The PDK used here is ASAP7 with modified .lib files: the timing, capacitance and power values were changed, while the .lef, .gds and wire RC files are unchanged. All results below are for the modified .lib, and differ from what the original PDK gives.

**src/rtl/elastic_buffer.sv**
```systemverilog
// ---------------------------------------------------------------------------
// elastic_buffer
//
// DEPTH-entry first-word-fall-through elastic buffer placed between pipeline
// stages. It decouples producer and consumer, absorbs backpressure, reports
// its fill level and supports a synchronous flush.
//
// Parameters
//   DATA_WIDTH  payload width in bits (>= 1)
//   DEPTH       number of storage entries (power of two, >= 2)
//   CNT_W       width of count_o, derived from DEPTH (not overridable)
//
// Ports
//   clk_i      in   clock, all state updates on the rising edge
//   reset_n_i  in   asynchronous active-low reset
//   flush_i    in   synchronous flush, discards every stored entry
//   s_valid_i  in   upstream payload valid
//   s_ready_o  out  buffer can accept s_data_i this cycle
//   s_data_i   in   upstream payload
//   m_valid_o  out  m_data_o holds the oldest stored entry
//   m_ready_i  in   downstream accepts m_data_o this cycle
//   m_data_o   out  oldest stored entry, zero while m_valid_o is low
//   count_o    out  number of stored entries, 0..DEPTH
//
// Handshake semantics (both sides): a transfer happens on a rising edge
// where valid and ready are both high. valid, once offered, is not required
// to be held by this block; ready never depends combinationally on the
// other side's valid/ready, so s_ready_o and m_valid_o come from registered
// occupancy only.
// ---------------------------------------------------------------------------
module elastic_buffer #(
    parameter  int DATA_WIDTH = 32,
    parameter  int DEPTH      = 4,
    localparam int CNT_W      = $clog2(DEPTH + 1)
) (
    input  logic                  clk_i,
    input  logic                  reset_n_i,
    input  logic                  flush_i,
    input  logic                  s_valid_i,
    output logic                  s_ready_o,
    input  logic [DATA_WIDTH-1:0] s_data_i,
    output logic                  m_valid_o,
    input  logic                  m_ready_i,
    output logic [DATA_WIDTH-1:0] m_data_o,
    output logic [CNT_W-1:0]      count_o
);

    localparam int PTR_W = $clog2(DEPTH);

    // Occupancy class decoded from the registered count; a convenient
    // observation point for checkers.
    typedef enum logic [1:0] {
        OCC_EMPTY   = 2'd0,
        OCC_PARTIAL = 2'd1,
        OCC_FULL    = 2'd2
    } occ_e;

    logic [PTR_W-1:0]      rd_ptr;
    logic [PTR_W-1:0]      wr_ptr;
    logic [CNT_W-1:0]      count;
    logic [DATA_WIDTH-1:0] mem [DEPTH];
    occ_e                  occ_state;
    logic                  push;
    logic                  pop;

    always_comb begin
        occ_state = OCC_PARTIAL;
        if (count == '0) begin
            occ_state = OCC_EMPTY;
        end else if (count == CNT_W'(DEPTH)) begin
            occ_state = OCC_FULL;
        end
    end

    assign s_ready_o = (occ_state != OCC_FULL);
    assign m_valid_o = (occ_state != OCC_EMPTY);
    assign push      = s_valid_i & s_ready_o;
    assign pop       = m_valid_o & m_ready_i;
    assign count_o   = count;

    // Storage is never reset, so stale or X contents are masked while empty.
    assign m_data_o  = m_valid_o ? mem[rd_ptr] : '0;

    // Pointers are exactly log2(DEPTH) bits, so they wrap modulo DEPTH on
    // plain increment. Flush wins over any push/pop in the same cycle.
    always_ff @(posedge clk_i or negedge reset_n_i) begin
        if (!reset_n_i) begin
            rd_ptr <= '0;
            wr_ptr <= '0;
            count  <= '0;
        end else if (flush_i) begin
            rd_ptr <= '0;
            wr_ptr <= '0;
            count  <= '0;
        end else begin
            if (push) begin
                wr_ptr <= wr_ptr + PTR_W'(1);
            end
            if (pop) begin
                rd_ptr <= rd_ptr + PTR_W'(1);
            end
            case ({push, pop})
                2'b10:   count <= count + CNT_W'(1);
                2'b01:   count <= count - CNT_W'(1);
                default: count <= count;
            endcase
        end
    end

    always_ff @(posedge clk_i) begin
        if (push && !flush_i) begin
            mem[wr_ptr] <= s_data_i;
        end
    end

endmodule

```
**config.mk**
```make
export PLATFORM = asap7
export DESIGN_NAME = elastic_buffer
export DESIGN_NICKNAME = d
export VERILOG_FILES = /design/src/rtl/elastic_buffer.sv
export SDC_FILE = /design/constraint.sdc
export NUM_CORES = 1
export LEC_CHECK = 0
export BC_NLDM_LIB_FILES = /design/modified/asap7sc7p5t_AO_RVT_FF_nldm_211120.lib /design/modified/asap7sc7p5t_INVBUF_RVT_FF_nldm_220122.lib /design/modified/asap7sc7p5t_OA_RVT_FF_nldm_211120.lib /design/modified/asap7sc7p5t_SIMPLE_RVT_FF_nldm_211120.lib /design/modified/asap7sc7p5t_SEQ_RVT_FF_nldm_220123.lib
export BUFFER_PORTS_ARGS = -buffer_cell BUFx2_ASAP7_75t_R
export CAP_MARGIN = 40
export CORE_UTILIZATION = 54
export CORNER = BC
export CTS_CLUSTER_DIAMETER = 40
export DETAILED_ROUTE_END_ITERATION = 6
export HOLD_SLACK_MARGIN = 15.0
export PLACE_DENSITY = 0.8
export SLEW_MARGIN = 20
export SYNTH_ARGS = -nofsm -noshare
export SYNTH_HDL_FRONTEND = slang
export SYNTH_SLANG_ARGS = --single-unit
export TNS_END_PERCENT = 50
```
**constraint.sdc**
```tcl
# times in ps, capacitances in fF
create_clock -name clk_i -period 142 [get_ports clk_i]
set_clock_uncertainty 10 [all_clocks]
set_input_delay 28.4 -clock clk_i [delete_from_list [all_inputs] [get_ports clk_i]]
set_output_delay 28.4 -clock clk_i [all_outputs]
set_load 2 [all_outputs]
```
**asap7_excerpts/config.mk**
```make
# Excerpt of asap7/config.mk
# A value set with ?= is a default, which the design's own settings replace.
export DONT_USE_CELLS          = *x1p*_ASAP7* *xp*_ASAP7*
export DONT_USE_CELLS          += SDF* ICG*
export MIN_ROUTING_LAYER       ?= M2
export MIN_CLK_ROUTING_LAYER   ?= M4
export MAX_ROUTING_LAYER       ?= M7
```
**asap7_excerpts/tech.lef**
```lef
# Excerpt of asap7/lef/asap7_tech_1x_201209.lef
LAYER M2
  TYPE ROUTING ;
  DIRECTION HORIZONTAL ;
  WIDTH 0.018 ;
  PITCH 0.045 0.036 ;
END M2
LAYER M3
  TYPE ROUTING ;
  DIRECTION VERTICAL ;
  PITCH 0.036 ;
  WIDTH 0.018 ;
END M3
LAYER M4
  TYPE ROUTING ;
  DIRECTION HORIZONTAL ;
  PITCH 0.048 ;
  WIDTH 0.024 ;
END M4
LAYER M5
  TYPE ROUTING ;
  DIRECTION VERTICAL ;
  PITCH 0.048 ;
  WIDTH 0.024 ;
END M5
LAYER M6
  TYPE ROUTING ;
  DIRECTION HORIZONTAL ;
  PITCH 0.064 ;
  WIDTH 0.032 ;
END M6
LAYER M7
  TYPE ROUTING ;
  DIRECTION VERTICAL ;
  PITCH 0.064 ;
  WIDTH 0.032 ;
  TYPE ROUTING ;
  DIRECTION VERTICAL ;
END M7
# Excerpt of asap7/lef/asap7sc7p5t_28_R_1x_220121a.lef
SITE asap7sc7p5t
  CLASS CORE ;
  SIZE 0.054 BY 0.270 ;
END asap7sc7p5t
```
**asap7_excerpts/setRC.tcl**
```tcl
# Excerpt of asap7/setRC.tcl
# kohm/um and fF/um, for estimates until the routed wires are extracted.
set_layer_rc -layer M2 -resistance 4.62311E-02 -capacitance 1.84542E-01
set_layer_rc -layer M3 -resistance 3.63251E-02 -capacitance 1.53955E-01
set_layer_rc -layer M4 -resistance 2.03083E-02 -capacitance 1.89434E-01
set_layer_rc -layer M5 -resistance 1.93005E-02 -capacitance 1.71593E-01
set_layer_rc -layer M6 -resistance 1.18619E-02 -capacitance 1.76146E-01
set_layer_rc -layer M7 -resistance 1.25311E-02 -capacitance 1.47030E-01
set_wire_rc -signal -resistance 3.23151E-02 -capacitance 1.73323E-01
set_wire_rc -clock -resistance 5.13971E-02 -capacitance 1.44549E-01
```
**asap7_excerpts/modified/cells.lib**
```liberty
/* Modified .lib (not the original ASAP7 values) */
/* Excerpt of the modified library that the flow read. It holds, for a selection of cell families,
   the type with the most total area after synthesis of the first run. It also covers part of the
   worst setup path after synthesis of the first run. Delay tables are given for some arcs of that
   path, cut to the rows and columns near its slews and loads. Where several tables fit an arc's
   edges, the slowest sets its delay; tables that set no delay on this path are left out. The other
   tables are samples, cut to their first index points. All files have the units and conditions of
   the first. Other cells, attributes and tables are omitted. */
/* /design/modified/asap7sc7p5t_AO_RVT_FF_nldm_211120.lib (modified) */
library (asap7sc7p5t_AO_RVT_FF_nldm_211120) {
  delay_model : table_lookup;
  capacitive_load_unit (1,ff);
  leakage_power_unit : "1pW";
  time_unit : "1ps";
  voltage_unit : "1V";
  input_threshold_pct_fall : 50;
  input_threshold_pct_rise : 50;
  nom_voltage : 0.77;
  output_threshold_pct_fall : 50;
  output_threshold_pct_rise : 50;
  slew_lower_threshold_pct_fall : 10;
  slew_lower_threshold_pct_rise : 10;
  slew_upper_threshold_pct_fall : 90;
  slew_upper_threshold_pct_rise : 90;
  lu_table_template (delay_template_7x7_x1) {
    variable_1 : input_net_transition;
    variable_2 : total_output_net_capacitance;
  }
  power_lut_template (power_template_7x7_x1) {
    variable_1 : input_transition_time;
    variable_2 : total_output_net_capacitance;
  }
  cell (AO21x1_ASAP7_75t_R) {
    area : 0.08748;
    leakage_power () {
      value : 54.9501;
    }
    pin (Y) {
      direction : output;
      function : "(A1 * A2) + (B)";
      timing () {
        related_pin : "A1";
        timing_sense : positive_unate;
        timing_type : combinational;
        cell_rise (delay_template_7x7_x1) {
          index_1 ("5, 10, 20");
          index_2 ("0.72, 1.44, 2.88");
          values ( \
            "12.3055, 14.5756, 18.6417", \
            "13.1817, 15.4555, 19.5162", \
            "14.6324, 16.9478, 21.0517" \
          );
        }
      }
      internal_power () {
        related_pin : "B";
        when : "(!A1 * !A2)";
        rise_power (power_template_7x7_x1) {
          index_1 ("5, 10");
          index_2 ("0.72, 1.44");
          values ( \
            "0.180616, 0.189113", \
            "0.171944, 0.178936" \
          );
        }
      }
    }
    pin (A1) {
      direction : input;
      capacitance : 0.80601;
    }
    pin (A2) {
      direction : input;
      capacitance : 0.824425;
    }
    pin (B) {
      direction : input;
      capacitance : 0.824802;
    }
  }
}
/* /design/modified/asap7sc7p5t_INVBUF_RVT_FF_nldm_220122.lib (modified) */
library (asap7sc7p5t_INVBUF_RVT_FF_nldm_211120) {
  lu_table_template (delay_template_7x7_x1) {
    variable_1 : input_net_transition;
    variable_2 : total_output_net_capacitance;
  }
  cell (BUFx2_ASAP7_75t_R) {
    area : 0.0729;
    leakage_power () {
      value : 38.2706;
    }
    pin (Y) {
      direction : output;
      function : "A";
      timing () {
        related_pin : "A";
        timing_sense : positive_unate;
        timing_type : combinational;
        cell_rise (delay_template_7x7_x1) {
          index_1 ("10, 20, 40");
          index_2 ("2.88, 5.76, 11.52");
          values ( \
            "10.176, 12.6792, 17.4119", \
            "11.8341, 14.331, 19.063", \
            "14.1422, 16.6473, 21.4245" \
          );
        }
      }
    }
    pin (A) {
      direction : input;
      capacitance : 0.68091;
    }
  }
  cell (INVx1_ASAP7_75t_R) {
    area : 0.04374;
    leakage_power () {
      value : 22.5052;
    }
    pin (Y) {
      direction : output;
      function : "!A";
      timing () {
        related_pin : "A";
        timing_sense : negative_unate;
        timing_type : combinational;
        cell_rise (delay_template_7x7_x1) {
          index_1 ("10, 20, 40");
          index_2 ("0.72, 1.44, 2.88");
          values ( \
            "7.14212, 9.4742, 13.5953", \
            "9.38125, 12.479, 17.3602", \
            "12.5092, 16.6171, 23.156" \
          );
        }
      }
    }
    pin (A) {
      direction : input;
      capacitance : 0.717902;
    }
  }
}
/* /design/modified/asap7sc7p5t_OA_RVT_FF_nldm_211120.lib (modified) */
library (asap7sc7p5t_OA_RVT_FF_nldm_211120) {
  lu_table_template (delay_template_7x7_x1) {
    variable_1 : input_net_transition;
    variable_2 : total_output_net_capacitance;
  }
  power_lut_template (power_template_7x7_x1) {
    variable_1 : input_transition_time;
    variable_2 : total_output_net_capacitance;
  }
  cell (OA211x2_ASAP7_75t_R) {
    area : 0.11664;
    leakage_power () {
      value : 57.1324;
    }
    pin (Y) {
      direction : output;
      function : "(A1 * B * C) + (A2 * B * C)";
      timing () {
        related_pin : "B";
        timing_sense : positive_unate;
        timing_type : combinational;
        when : "(A1 * A2 * C)";
        cell_fall (delay_template_7x7_x1) {
          index_1 ("5, 10");
          index_2 ("1.44, 2.88");
          values ( \
            "26.0823, 29.0188", \
            "27.6976, 30.6307" \
          );
        }
      }
      internal_power () {
        related_pin : "C";
        when : "(!A1 * A2 * B)";
        rise_power (power_template_7x7_x1) {
          index_1 ("5, 10, 20");
          index_2 ("1.44, 2.88");
          values ( \
            "0.227359, 0.233302", \
            "0.22525, 0.230993", \
            "0.222633, 0.227485" \
          );
        }
      }
    }
    pin (A1) {
      direction : input;
      capacitance : 0.568224;
    }
    pin (A2) {
      direction : input;
      capacitance : 0.59894;
    }
    pin (B) {
      direction : input;
      capacitance : 0.458868;
    }
    pin (C) {
      direction : input;
      capacitance : 0.469624;
    }
  }
  cell (OA21x2_ASAP7_75t_R) {
    area : 0.10206;
    pin (Y) {
      direction : output;
      function : "(A1 * B) + (A2 * B)";
      timing () {
        related_pin : "A1";
        timing_sense : positive_unate;
        timing_type : combinational;
        cell_fall (delay_template_7x7_x1) {
          index_1 ("5, 10, 20");
          index_2 ("1.44, 2.88, 5.76");
          values ( \
            "17.3286, 19.8639, 24.0644", \
            "18.4167, 20.9468, 25.1497", \
            "20.6598, 23.1821, 27.3543" \
          );
        }
      }
    }
    pin (A1) {
      direction : input;
      capacitance : 0.649275;
    }
    pin (A2) {
      direction : input;
      capacitance : 0.680915;
    }
    pin (B) {
      direction : input;
      capacitance : 0.668137;
    }
  }
}
/* /design/modified/asap7sc7p5t_SIMPLE_RVT_FF_nldm_211120.lib (modified) */
library (asap7sc7p5t_SIMPLE_RVT_FF_nldm_250407) {
  lu_table_template (delay_template_7x7) {
    variable_1 : input_net_transition;
    variable_2 : total_output_net_capacitance;
  }
  cell (AND3x1_ASAP7_75t_R) {
    area : 0.08748;
    cell_leakage_power : 47.7169;
    leakage_power () {
      value : 47.7169;
    }
    pin (Y) {
      direction : output;
      function : "(A * B * C)";
      timing () {
        related_pin : "A";
        timing_sense : positive_unate;
        timing_type : combinational;
        cell_rise (delay_template_7x7) {
          index_1 ("5, 10");
          index_2 ("0.72, 1.44, 2.88");
          values ( \
            "12.3465, 14.3531, 17.7795", \
            "13.3308, 15.3262, 18.7473" \
          );
        }
      }
    }
    pin (A) {
      direction : input;
      capacitance : 0.738254;
    }
    pin (B) {
      direction : input;
      capacitance : 0.692065;
    }
    pin (C) {
      direction : input;
      capacitance : 0.729321;
    }
  }
  cell (NAND2x1_ASAP7_75t_R) {
    area : 0.08748;
    cell_leakage_power : 35.0509;
    leakage_power () {
      value : 35.0509;
    }
    pin (Y) {
      direction : output;
      function : "(!A) + (!B)";
      timing () {
        related_pin : "A";
        timing_sense : negative_unate;
        timing_type : combinational;
        cell_fall (delay_template_7x7) {
          index_1 ("10, 20");
          index_2 ("0.72, 1.44");
          values ( \
            "4.04657, 5.07903", \
            "4.73143, 5.92239" \
          );
        }
      }
    }
    pin (A) {
      direction : input;
      capacitance : 1.26241;
    }
    pin (B) {
      direction : input;
      capacitance : 1.26424;
    }
  }
  cell (NOR2x1_ASAP7_75t_R) {
    area : 0.08748;
    cell_leakage_power : 24.7714;
    leakage_power () {
      value : 24.7714;
    }
    pin (Y) {
      direction : output;
      function : "(!A * !B)";
      timing () {
        related_pin : "A";
        timing_sense : negative_unate;
        timing_type : combinational;
        cell_rise (delay_template_7x7) {
          index_1 ("5, 10, 20");
          index_2 ("0.72, 1.44, 2.88");
          values ( \
            "5.62883, 7.19599, 10.2612", \
            "6.63989, 8.25707, 11.3376", \
            "7.94246, 9.87059, 13.2935" \
          );
        }
      }
    }
    pin (A) {
      direction : input;
      capacitance : 1.1657;
    }
    pin (B) {
      direction : input;
      capacitance : 1.18148;
    }
  }
  cell (OR3x1_ASAP7_75t_R) {
    area : 0.08748;
    cell_leakage_power : 62.6138;
    leakage_power () {
      value : 62.6138;
    }
    pin (Y) {
      direction : output;
      function : "(A) + (B) + (C)";
      timing () {
        related_pin : "A";
        timing_sense : positive_unate;
        timing_type : combinational;
        cell_rise (delay_template_7x7) {
          index_1 ("5, 10");
          index_2 ("0.72, 1.44, 2.88");
          values ( \
            "7.589, 9.17024, 12.134", \
            "8.65807, 10.2413, 13.2108" \
          );
        }
      }
    }
    pin (A) {
      direction : input;
      capacitance : 0.875951;
    }
    pin (B) {
      direction : input;
      capacitance : 0.821671;
    }
    pin (C) {
      direction : input;
      capacitance : 0.865999;
    }
  }
  cell (TIEHIx1_ASAP7_75t_R) {
    area : 0.04374;
    cell_leakage_power : 0.639986;
    leakage_power () {
      value : 0.639986;
    }
    pin (H) {
      direction : output;
      function : "1";
    }
  }
  cell (XNOR2x2_ASAP7_75t_R) {
    area : 0.16038;
    cell_leakage_power : 75.6389;
    leakage_power () {
      value : 75.6389;
    }
    pin (Y) {
      direction : output;
      function : "(A * B) + (!A * !B)";
      timing () {
        related_pin : "A";
        timing_sense : non_unate;
        timing_type : combinational;
        cell_rise (delay_template_7x7) {
          index_1 ("5, 10");
          index_2 ("1.44, 2.88, 5.76");
          values ( \
            "13.2706, 14.7217, 17.327", \
            "14.01, 15.4646, 18.0673" \
          );
        }
      }
    }
    pin (A) {
      direction : input;
      capacitance : 1.01731;
    }
    pin (B) {
      direction : input;
      capacitance : 0.95348;
    }
  }
}
/* /design/modified/asap7sc7p5t_SEQ_RVT_FF_nldm_220123.lib (modified) */
library (asap7sc7p5t_SEQ_RVT_FF_nldm_220123) {
  lu_table_template (delay_template_7x7) {
    variable_1 : input_net_transition;
    variable_2 : total_output_net_capacitance;
  }
  power_lut_template (passive_power_template_7x1) {
    variable_1 : input_transition_time;
  }
  cell (DFFASRHQNx1_ASAP7_75t_R) {
    area : 0.37908;
    pin (QN) {
      direction : output;
      function : "IQN";
      timing () {
        related_pin : "CLK";
        timing_sense : non_unate;
        timing_type : rising_edge;
        cell_fall (delay_template_7x7) {
          index_1 ("5, 10");
          index_2 ("0.72, 1.44, 2.88");
          values ( \
            "20.4525, 22.6468, 26.1837", \
            "21.3106, 23.5076, 27.0449" \
          );
        }
      }
    }
    pin (CLK) {
      direction : input;
      capacitance : 0.513215;
    }
    pin (D) {
      direction : input;
      capacitance : 0.635898;
    }
    pin (RESETN) {
      direction : input;
      capacitance : 0.818967;
    }
    pin (SETN) {
      direction : input;
      capacitance : 1.18775;
    }
    ff (IQN,IQNN) {
      clear : "!SETN";
      clocked_on : "CLK";
      next_state : "!D";
      preset : "!RESETN";
    }
  }
  cell (DFFHQNx1_ASAP7_75t_R) {
    area : 0.2916;
    leakage_power () {
      value : 102.475;
    }
    pin (QN) {
      direction : output;
      function : "IQN";
    }
    pin (CLK) {
      direction : input;
      capacitance : 0.53245;
      internal_power () {
        when : "(!D * !QN)";
        fall_power (passive_power_template_7x1) {
          index_1 ("5, 10");
          values ( \
            "0.693441, 0.687844" \
          );
        }
      }
    }
    pin (D) {
      direction : input;
      capacitance : 0.633777;
    }
    ff (IQN,IQNN) {
      clocked_on : "CLK";
      next_state : "!D";
    }
  }
}
```
(results with the modified .lib)
# After elaboration in Yosys (flattened, before gate mapping)
# Memories as Yosys holds them, arrays and structs flattened.
# Index checks and enable logic that the tools add are counted.
# Widths: inputs -> output; s select.
# totals
latch_bits	0
mem_count	1
regBits	7
output_inout_bits	37
in_bits	37
mem_bits_ro	0
mem_bits_rw	128
# memory_table
name	words	word_bits	read_ports	rd_clocked_by_memory_dff	write_ports	line	text
mem	4	32	1	0	1	61	logic [DATA_WIDTH-1:0] mem [DEPTH];
# classes
n_mux	11
shift	0
bitwise	2
n_reduce_logical	7
eq_ne	4
div_mod_pow	0
multipliers	0
magnitude_cmp	0
addsub	4
# ops
op	count
$mux 32	1
$mux 2	6
$pmux 3 s2	1
$reduce_bool 2->1	3
$add 2x1->2 const B	2
$add 3x1->3 const B	1
$eq 3x3->1 const B	1
$logic_not 3->1	1
$mux 3	1
$reduce_bool 3->1	1
$sub 3x1->3 const B	1
$and 1x1->1	2
$eq 2x1->1 const B	1
$eq 2x2->1 const B	1
$mux 1	2
$ne 2x2->1 const B	1
$logic_and 1x1->1	1
$logic_not 1->1	1

# Depth between registers and ports, before layout
# Gate-level depths: netlist of the first run.
# logic_depth
ltp_word	8
depth_mapped	7
ltp_nobuf	4

# Worst setup path before layout of the first run
# OpenSTA, ideal clock, no wires.
# synth_timing
path_kind	reg2out
start	register rd_ptr[0]
end	output m_data_o[16]
t_required_ps	103.6
path_stages_with_launch	7
setup_slack_ps	-10.9
t_arrival_ps	114.5
cell_sequence	DFFASRHQNx1 INVx1 BUFx2 BUFx3 NAND2x1 OA211x2 OA21x2
# synth_between
elab_chain_cells	2
# synth_lines
item	line	text
start: declaration	58	logic [PTR_W-1:0] rd_ptr;
start signal: assignment	100	rd_ptr <= rd_ptr + PTR_W'(1);
$mem_v2 4x32	n/a	
$mux 32	82	assign m_data_o = m_valid_o ? mem[rd_ptr] : '0;
end: declaration	44	output logic [DATA_WIDTH-1:0] m_data_o,
# No other way between the ends.

# Worst setup path after layout of the first run
# layout_timing
start	register rd_ptr[0]
end	output m_data_o[4]
# Same word-level chain as after synthesis.

# Cells and area after synthesis of the first run, for the excerpt's cell types
# synth_cells_by_type
lib_cell	count	total_area_um2
DFFHQNx1	128	37.325
AO21x1	98	8.573
OA211x2	67	7.815
OA21x2	67	6.838
NAND2x1	68	5.949
INVx1	70	3.062
OR3x1	35	3.062
AND3x1	34	2.974
NOR2x1	34	2.974
BUFx2	38	2.770
DFFASRHQNx1	7	2.654
XNOR2x2	3	0.481
TIEHIx1	1	0.044
types not in the excerpt (12)	73	7.873
total	723	92.393

# Worst setup path after synthesis of the first run, arc by arc
# OpenSTA, ideal clock, no wires.
# synth_path_start
path_kind	reg2out
launch_clk_at_ps	0.0
# synth_path_arcs
lib_cell	arc	edge_in_out	input_transition_ps	fanout	load_fF	cell_delay_ps	t_out_ps
DFFASRHQNx1	CLK -> QN	rise -> fall	0.0	2	1.40	21.7	21.7
INVx1	A -> Y	fall -> rise	10.5	3	2.04	11.4	33.0
BUFx2	A -> Y	rise -> rise	15.9	10	10.44	17.5	50.5
BUFx3	A -> Y	rise -> rise	20.6	10	12.62	16.3	66.8
NAND2x1	A -> Y	rise -> fall	17.3	1	0.45	4.1	71.0
OA211x2	B -> Y	fall -> fall	4.3	1	0.65	24.2	95.2
OA21x2	A1 -> Y	fall -> fall	9.4	1	2.00	19.3	114.5
# synth_capture
t_arrival_ps	114.5
t_required_ps	103.6
setup_slack_ps	-10.9

(results with the modified .lib)
==> results of run 1 <==
-- stage by stage --
| stage | utilization (%) | setup slack, ps | hold WS (ps) | std cells | TNS (ps) |
|---|---|---|---|---|---|
| finish | 70.8 | -47.9 | 16.9 | 1064 | -1498 |
| global route | 70.8 | -53.5 | 15.7 | 1064 | -1662 |
| CTS | 70.4 | -48.0 | 15.3 | 1063 | -1487 |
| detailed placement | 60.3 | -9.12 | 21.5 | 889 | -242 |
| global placement | 60.3 | -7.89 | 21.0 | 889 | -220 |
| floorplan | - | 0.159 | 8.93 | 729 | 0 |
-- Yosys cell counts, types with 7 or more instances --
cell type and count:
BUFx2 38, AOI21x1 34, AO21x1 98, INVx1 70
DFFHQNx1 128, OA21x2 67, NAND2x1 68, AND3x1 34
OA211x2 67, DFFASRHQNx1 7, OR3x1 35, NOR2x1 34
BUFx3 21
-- timing repair --
item / 4_1_cts / 5_1_grt
resized for setup: 29 / 19
setup buffers: 2 / 1
gates cloned: 0 / 0
hold buffers: 140 / 0
endpoints found under the hold margin: 142 / 0
pin swaps: 0 / 5
setup endpoints to repair: 35 / 59
-- cell type report --
| cell class | instances | area [um2] |
|---|---|---|
| clock inverter | 6 | 0.496 |
| sequential | 135 | 40.0 |
| tap | 96 | 2.80 |
| tie | 7 | 0.306 |
| multi-input combinational | 454 | 44.4 |
| timing repair buffer | 269 | 22.6 |
| clock buffer | 26 | 5.64 |
| fill | 749 | 49.2 |
| inverter | 71 | 3.18 |
-- per-layer routing --
metal  vias to the layer above  global-route usage [%]  part of all wire, %
M2                        3935                    24.4                   33
M5                           0                    3.41                  2.7
M1                        2911                       -                    -
M3                         520                    24.7                   52
M4                          73                    3.18                   12
M7                           -                       0                    0
M6                           0                       0                    0
-- logic make-up after synthesis --
logic type,Yosys count,share of synthesized area [%]
buffers and inverters,133,8.74
XOR/XNOR,3,0.521
flip-flops,135,43.3
AND/OR/NAND/NOR,184,17.9
AO/OA/AOI/OAI,267,29.6
other,1,0.0473
-- placed cells by master (no fill, tap or decap), drive strengths merged --
cell	count
AND2	6
AND3	34
AND4	1
AO21	98
AOI21	34
BUF	295
DFFASRHQN	7
DFFHQN	128
INV	77
NAND2	70
NAND3	1
NOR2	34
NOR3	2
OA21	67
OA211	67
OAI21	1
OR2	1
OR3	35
TIEHI	7
XNOR2	3
-- sequential cells by signal (all words and copies together), names as in the netlist --
register / cells
mem: 128
count_o: 3
rd_ptr: 2
wr_ptr: 2
-- critical path: cells and delay by family, from the launching register on --
kind	cells	cell delay, ps
AOI/OAI and AO/OA	2	42
buffers and inverters	3	32
DFF	1	27
and+or+nand+nor	1	5
-- power breakdown --
part           switching, mW  internal, mW  total, mW
Clock                  0.637          1.99       2.63
Combinational          0.743          1.27       2.01
Sequential             0.290          2.10       2.39
-- worst max-delay path by stage --
stage / startpoint / endpoint / slack [ps] / depth (start not counted)
CTS: rd_ptr[0] / m_data_o[17] / -48 / 6
global route: rd_ptr[0] / m_data_o[4] / -53 / 6
floorplan: rd_ptr[1] / m_data_o[10] / 0.2 / 4
finish: rd_ptr[0] / m_data_o[4] / -48 / 6
detailed placement: rd_ptr[0] / m_data_o[17] / -9 / 6
global placement: rd_ptr[0] / m_data_o[25] / -8 / 6
==> results.cfg, run 1 <==
[status]
status = finished with violations
violations = setup timing

[global_route]
grt_pass1_vias = 7192
grtUsageTotal_pct = 11.5
grt_pass1_wl_um = 3390
grt_max_degree = 25
grt_overflow = 0

[critical_path]
cp_slowest_cell = DFFASRHQNx1
cp.arrival_ps = 151
critPathMaxStageDelay_ps = 27
r2r_setup_slack_ps = 0.6
startpoint_type = flip-flop
crit_required_ps = 104
reg2reg_to = mem[3][2]
path_class = flip-flop to output pin
r2r-start = wr_ptr[0]
path_cells = INVx3, BUFx6f, NAND2x1, OA211x2, OA21x2, BUFx3
endpoint_kind = output pin
cp_max_fo = 16
rr_worst_depth = 8

[clock_tree]
cts_sinks = 135
cts_tree = done
cts_buffer_depth = 2
path_clk_slew_ps = 7
clk_latency_ps = 38
cts.htree.levels = 4
cts-buffers-inserted = 17
cts-root-buf = BUFx4

[synthesis]
synth_flop_cell = DFFHQNx1
synthCells = 723
netlist.area_leader.share_pct = 40.4
ys_types = 25
yosysSeqAreaShare_pct = 43.3
synth_area_um2 = 92.4
synth_area_leaders = DFFHQNx1 40%, AO21x1 9.3%, OA211x2 8.5%
syn_avg_cell_area_um2 = 0.128
ys_warn_count = 1
synthArstFlopShare_pct = 5.19
ys_seq_elements = 135
yosys.area.top_type = DFFHQNx1

[floorplan]
die_w_um = 15.1
rows = 48
start_util_pct = 54.8
die-height_um = 15.1
core_area_um2 = 169
io_pins = 74
die_area_um2 = 227

[routing]
wl_m4_um = 247
drt-m2-wl_um = 699
wl_m3_um = 1090
drtIter0Drc = 158
viasPerCell = 6.99
drc = 0
dr_total_vias = 7439
antenna_left = 0
drt_pass1_iterations = 4
wl_um = 2090
wl_per_cell_um = 1.97

[timing]
fin_crit_ps = 190
clock.fmax_mhz = 5270
fin_crit_sh_pct = 134
rsz0062_at_grt = yes
hold_viol_final = 0
setup_viol = 34
max_slew_margin_pct = 85.6
worstMarginPinSlew_ps = 46.1
layout_setup_ws_ps = -47.9
slew_violations = 0

[place]
port_buffers = 73
dp_hpwl_um = 1330
dpl-instance-area_um2 = 102
gp_congestion = 0.555

[final_layout]
area_delta_synth_final_pct = 29.3
stdcell_area_um2 = 119
antenna_cells = 0
drive_above_1_share_pct = 46.8
nets = 992

[power_and_ir_drop]
leakage_nw = 43.4
total_power_mw = 7.03
p_per_area_nw_per_um2 = 58800
max-vdd-ir-drop_mv = 18.3

[run]
cap_violations = 0

[min_path]
whs_endpoint = wr_ptr[1]
hold_depth = 6
hp-start = flush_i
hold_path.class = input port to flip-flop
Power figures use the tool's default switching activity.
==> run 2: changes to the inputs <==
ABC_AREA = 1   (was unset)
PLACE_DENSITY = 0.79   (was 0.8)
(results with the modified .lib)
==> run 2 against run 1 <==
The run still ends with setup timing unresolved. Highest routed layer unchanged. Setup slack improved by 2.2 ps. Register-to-register slack got worse by 7 ps. First-iteration DRC count fell by 35%.
==> results.cfg, run 2 <==
[final_layout]
fillCellCount = 834
nets = 1044
layout_common_cells = 190 x BUFx2, 177 x NOR2x1, 128 x DFFHQNx1
multi_input_area_um2 = 54.3
antenna_cells = 0
stdcell_area_um2 = 128
drive_above_1_share_pct = 47.1
largest_reg_flops = 128
layout_commonest_cell = BUFx2
fin_util_pct = 71.7
seq_area_um2 = 40.0
area_delta_synth_final_pct = 29.3
largest-register = mem

[clock_tree]
cts.htree.levels = 4
cts_sinks = 135
cts_buffer_depth = 2
clk_latency_ps = 39
cts_tree = done
cts-root-buf = BUFx4
cts-buffers-inserted = 17
path_clk_slew_ps = 8

[place]
dpl-instance-area_um2 = 109
place_ws_ps = -2.82
gp_congestion = 0.554
port_buffers = 73
dp_hpwl_um = 1290

[power_and_ir_drop]
combPwrFrac_pct = 46.5
p_per_area_nw_per_um2 = 80500
swShare_pct = 31.8
total_power_mw = 10.3
p_int_mw = 7.01
seqPwrFrac_pct = 29.7
leakage_nw = 48.4
power.share.clock_pct = 23.9
max-vdd-ir-drop_mv = 22.3
netSwitchingPower_mw = 3.27

[synthesis]
synth_flop_cell = DFFHQNx1
syn_avg_cell_area_um2 = 0.131
yosysSeqAreaShare_pct = 40.5
synth_most_common_cell = NOR2x1
ys_types = 22
netlist.area_leader.share_pct = 37.8
ys_warn_count = 1
synthCells = 754
synthArstFlopShare_pct = 5.19
yosys.area.top_type = DFFHQNx1
synth_area_leaders = DFFHQNx1 38%, NOR2x1 16%, AOI21x1 7.7%
synth_area_um2 = 98.7
synth_common_cells = 184 x NOR2x1, 128 x DFFHQNx1, 74 x NAND2x1
ys_seq_elements = 135

[routing]
antenna_left = 0
dr_total_vias = 7206
drtIter0Drc = 102
wl_um = 1950
wl_per_cell_um = 1.74
drt_pass1_iterations = 4
viasPerCell = 6.45
drc = 0

[min_path]
hold_path.class = input port to flip-flop

[timing]
slew_violations = 0
hold_viol_final = 0
layout_setup_ws_ps = -45.7
worstMarginPinSlew_ps = 43.2
setup_tns_ps = -1365
fin_crit_sh_pct = 132
max_slew_margin_pct = 86.5
clock.fmax_mhz = 5330
rsz0062_at_grt = yes
fin_crit_ps = 188
setup_viol = 65

[floorplan]
die_w_um = 15.5
rows = 49
die-height_um = 15.5
start_util_pct = 55.5
die_area_um2 = 241
io_pins = 74
core_area_um2 = 178

[critical_path]
critPathMaxStageDelay_ps = 28
cp.arrival_ps = 149
cp_slowest_cell = DFFASRHQNx1
path_class = flip-flop to output pin
startpoint_type = flip-flop
endpoint_kind = output pin
path_cells = BUFx6f, INVx6, BUFx6f, AOI21x1, NOR2x1, NOR2x1, BUFx2
crit_required_ps = 104
cp_max_fo = 16

[run]
cap_violations = 0

[global_route]
grt_pass1_vias = 7128
grt_overflow = 0
grt_max_degree = 29
grt_pass1_wl_um = 3200
grtUsageTotal_pct = 9.98

[status]
violations = setup timing
status = finished with violations
## run 2: cell families after synthesis
kind of cell	synth area share, %
buf+inv	5.29
xor+xnor	0.487
flops	40.5
compound gates	20.3
simple gates	33.4
other cells	0.0443
## run 2: power groups by stage
stage	logic, mW	clock network, mW	registers (mW)
floorplan	3.49	0	3.02
detailed placement	4.45	0	3.06
global placement	4.40	0	3.05
finish	4.78	2.45	3.05
global route	4.95	2.51	3.08
CTS	4.73	2.46	3.04
## run 2: path summary, 6_finish.rpt
path,slack [ps],from,to,depth (start not counted)
setup / recovery,-46,rd_ptr[0],m_data_o[28],7
hold / removal,12,s_data_i[16],mem[3][16],6
setup reg to reg,-7,count_o[2],mem[1][6],8
hold reg to reg,20,mem[2][11],mem[2][11],2
max in group asynchronous,89,reset_n_i,rd_ptr[1],7
min in group asynchronous,19,reset_n_i,count_o[2],7
## run 2: through the flow
| step | std cells | hold slack [ps] |
|---|---|---|
| 6_report | 1118 | 12.4 |
| 5_1_grt | 1118 | 10.8 |
| 4_1_cts | 1108 | 15.2 |
| 3_5_place_dp | 937 | 19.6 |
| 3_3_place_gp | 937 | 19.6 |
| 2_1_floorplan | 760 | 8.93 |
## run 2: what timing repair did
item,4_1_cts,5_1_grt
endpoints found under the setup margin,33,77
gates resized for setup,19,30
setup buffers,0,11
cloned,1,2
endpoints found under the hold margin,142,3
hold buffers,138,3
pin swaps,27,25
## run 2: area by class of cell
type                       instances  area share [%]
clock buffer                      22            3.83
clock inverter                    10           0.720
inverter                          12           0.491
multi-input combinational        555            42.5
sequential                       135            31.3
tap                               98            2.24
tie                                7           0.240
timing repair buffer             279            18.6
## run 2: layer usage
layer / vias up / routed length, um / global-route usage [%]
M7: - / 0 / 0
M2: 3916 / 735 / 21.6
M1: 2912 / - / -
M5: 0 / 53 / 2.61
M3: 318 / 1010 / 21.2
M4: 60 / 153 / 2.87
M6: 0 / 0 / 0
## run 2: worst max-delay path, delay by kind of cell, from the launching register on
family / cells / cell delay (ps)
compound gates: 1 / 14
buf+inv: 4 / 41
flops: 1 / 28
simple gates: 2 / 15
==> run 3: changes to the inputs <==
TNS_END_PERCENT = 5   (was 50)
(results with the modified .lib)
==> run 3 against run 2 <==
The flow still finishes with violations (setup timing). Worst hold slack improved by 3.7 ps. Utilization shrank 0.74 points. Count of clock-buffer cells in the layout is the same. Register-to-register slack gained 3 ps. Clock power is essentially flat. Total power grew 0.10%. Die area did not move. Global-route usage about the same. Non-clock buffer count stayed put. Largest power group unchanged.
==> results.cfg, run 3 (synthesized netlist as in run 2, its figures left out) <==
[status]
status = finished with violations
violations = setup timing

[final_layout]
area_delta_synth_final_pct = 27.9
largest-register = mem
layout_commonest_cell = BUFx2
nets = 1044
fin_util_pct = 71.0
fillCellCount = 833
stdcell_area_um2 = 126
largest_reg_flops = 128
layout_common_cells = 198 x BUFx2, 184 x NOR2x1, 128 x DFFHQNx1
drive_above_1_share_pct = 46.2
antenna_cells = 0

[routing]
drtIter0Drc = 112
wl_per_cell_um = 1.71
drc = 0
wl_um = 1920
viasPerCell = 6.39
drt_pass1_iterations = 3
dr_total_vias = 7149
antenna_left = 0

[place]
dp_hpwl_um = 1290
dpl-instance-area_um2 = 109
gp_congestion = 0.554
port_buffers = 73

[power_and_ir_drop]
combPwrFrac_pct = 46.6
total_power_mw = 10.3
p_int_mw = 7.04
max-vdd-ir-drop_mv = 22.1
netSwitchingPower_mw = 3.25
leakage_nw = 47.0
seqPwrFrac_pct = 29.6
swShare_pct = 31.6
power.share.clock_pct = 23.8
p_per_area_nw_per_um2 = 81500

[critical_path]
r2r-start = count_o[1]
path_class = flip-flop to output pin
startpoint_type = flip-flop
reg2reg_to = mem[3][29]
rr_worst_depth = 8
r2r_setup_slack_ps = -4
cp_max_fo = 16
endpoint_kind = output pin
cp.arrival_ps = 149
crit_required_ps = 104

[clock_tree]
cts-root-buf = BUFx4
clk_latency_ps = 40
cts_sinks = 135
path_clk_slew_ps = 7
cts-buffers-inserted = 17
cts_buffer_depth = 2
cts_tree = done
cts.htree.levels = 4

[floorplan]
die-height_um = 15.5
rows = 49
io_pins = 74
start_util_pct = 55.5
die_w_um = 15.5
core_area_um2 = 178
die_area_um2 = 241

[timing]
clock.fmax_mhz = 5330
worstMarginPinSlew_ps = 50.2
max_slew_margin_pct = 84.3
fin_crit_sh_pct = 132
rsz0062_at_grt = yes
fin_crit_ps = 188
setup_tns_ps = -1384
slew_violations = 0
layout_setup_ws_ps = -45.7
hold_viol_final = 0
setup_viol = 40

[global_route]
grt_max_degree = 29
grt_overflow = 0
grt_pass1_vias = 7105
grtUsageTotal_pct = 10.0
grt_pass1_wl_um = 3200

[min_path]
hold_path.class = input port to flip-flop
hold_depth = 6
hp-start = s_data_i[29]
whs_endpoint = mem[1][29]

[run]
cap_violations = 0
run 3: cell types whose count changed in the layout (fill, tap and decap cells not counted), moves of 2 or more:
cell	before	now
NOR2x2	29	22
AND2x2	59	64
AND2x4	5	0
BUFx2	190	198
BUFx3	57	53
NOR2x1	177	184
BUFx12f	2	0
INVx2	2	0
run 3: final cells by class:
type	instances	area (um2)	area share [%]
clock buffers	22	4.88	3.87
flip-flops and latches	135	40.0	31.7
clock inverters	10	0.919	0.727
tie cells	7	0.306	0.242
well taps	98	2.86	2.26
inverters	12	0.627	0.496
repair buffers	279	23.2	18.4
multi-input cells	555	53.5	42.4
run 3: through the flow:
step	cells	setup slack, ps	hold WS [ps]
after CTS	1116	-42.4	15.4
after global placement	937	-2.42	19.6
after detailed placement	937	-2.82	19.6
final	1118	-45.7	16.1
after floorplan	760	-2.17	8.93
after global routing	1118	-49.8	15.1
run 3: power by group through the flow:
stage	clock, mW	combinational, mW	sequential, mW
final	2.45	4.80	3.04
after global routing	2.50	4.97	3.08
after CTS	2.46	4.74	3.04
after detailed placement	0	4.45	3.06
after global placement	0	4.40	3.05
after floorplan	0	3.49	3.02
run 3: repair_timing:
action | 4_1_cts | 5_1_grt
endpoints found under the hold margin | 142 | 0
setup buffers | 0 | 0
gates resized for setup | 19 | 15
pin swaps | 19 | 15
hold buffers | 147 | 0
endpoints found under the setup margin | 33 | 53
gates cloned | 0 | 2
run 3: per-layer routing:
layer | GRT usage, % | routed length (um) | vias to the layer above
M3 | 21.3 | 994 | 298
M1 | - | - | 2912
M4 | 2.87 | 131 | 53
M7 | 0 | 0 | -
M6 | 0 | 0 | 0
M5 | 2.55 | 50 | 0
M2 | 21.7 | 741 | 3886
run 3: worst max path at each step:
stage | from | end | slack (ps)
2_1_floorplan | rd_ptr[1] | m_data_o[30] | -2
3_3_place_gp | rd_ptr[0] | m_data_o[1] | -2
3_5_place_dp | rd_ptr[0] | m_data_o[8] | -3
4_1_cts | rd_ptr[1] | m_data_o[28] | -42
5_1_grt | rd_ptr[1] | m_data_o[11] | -50
6_report | rd_ptr[0] | m_data_o[25] | -46
run 3: critical path, cell delays in order (launching register included):
cell and delay [ps]:
DFFASRHQNx1 27, BUFx6f 11, INVx6 8, BUFx10 12, AOI21x1 14, NOR2x1 10
NOR2x1 7, BUFx2 9
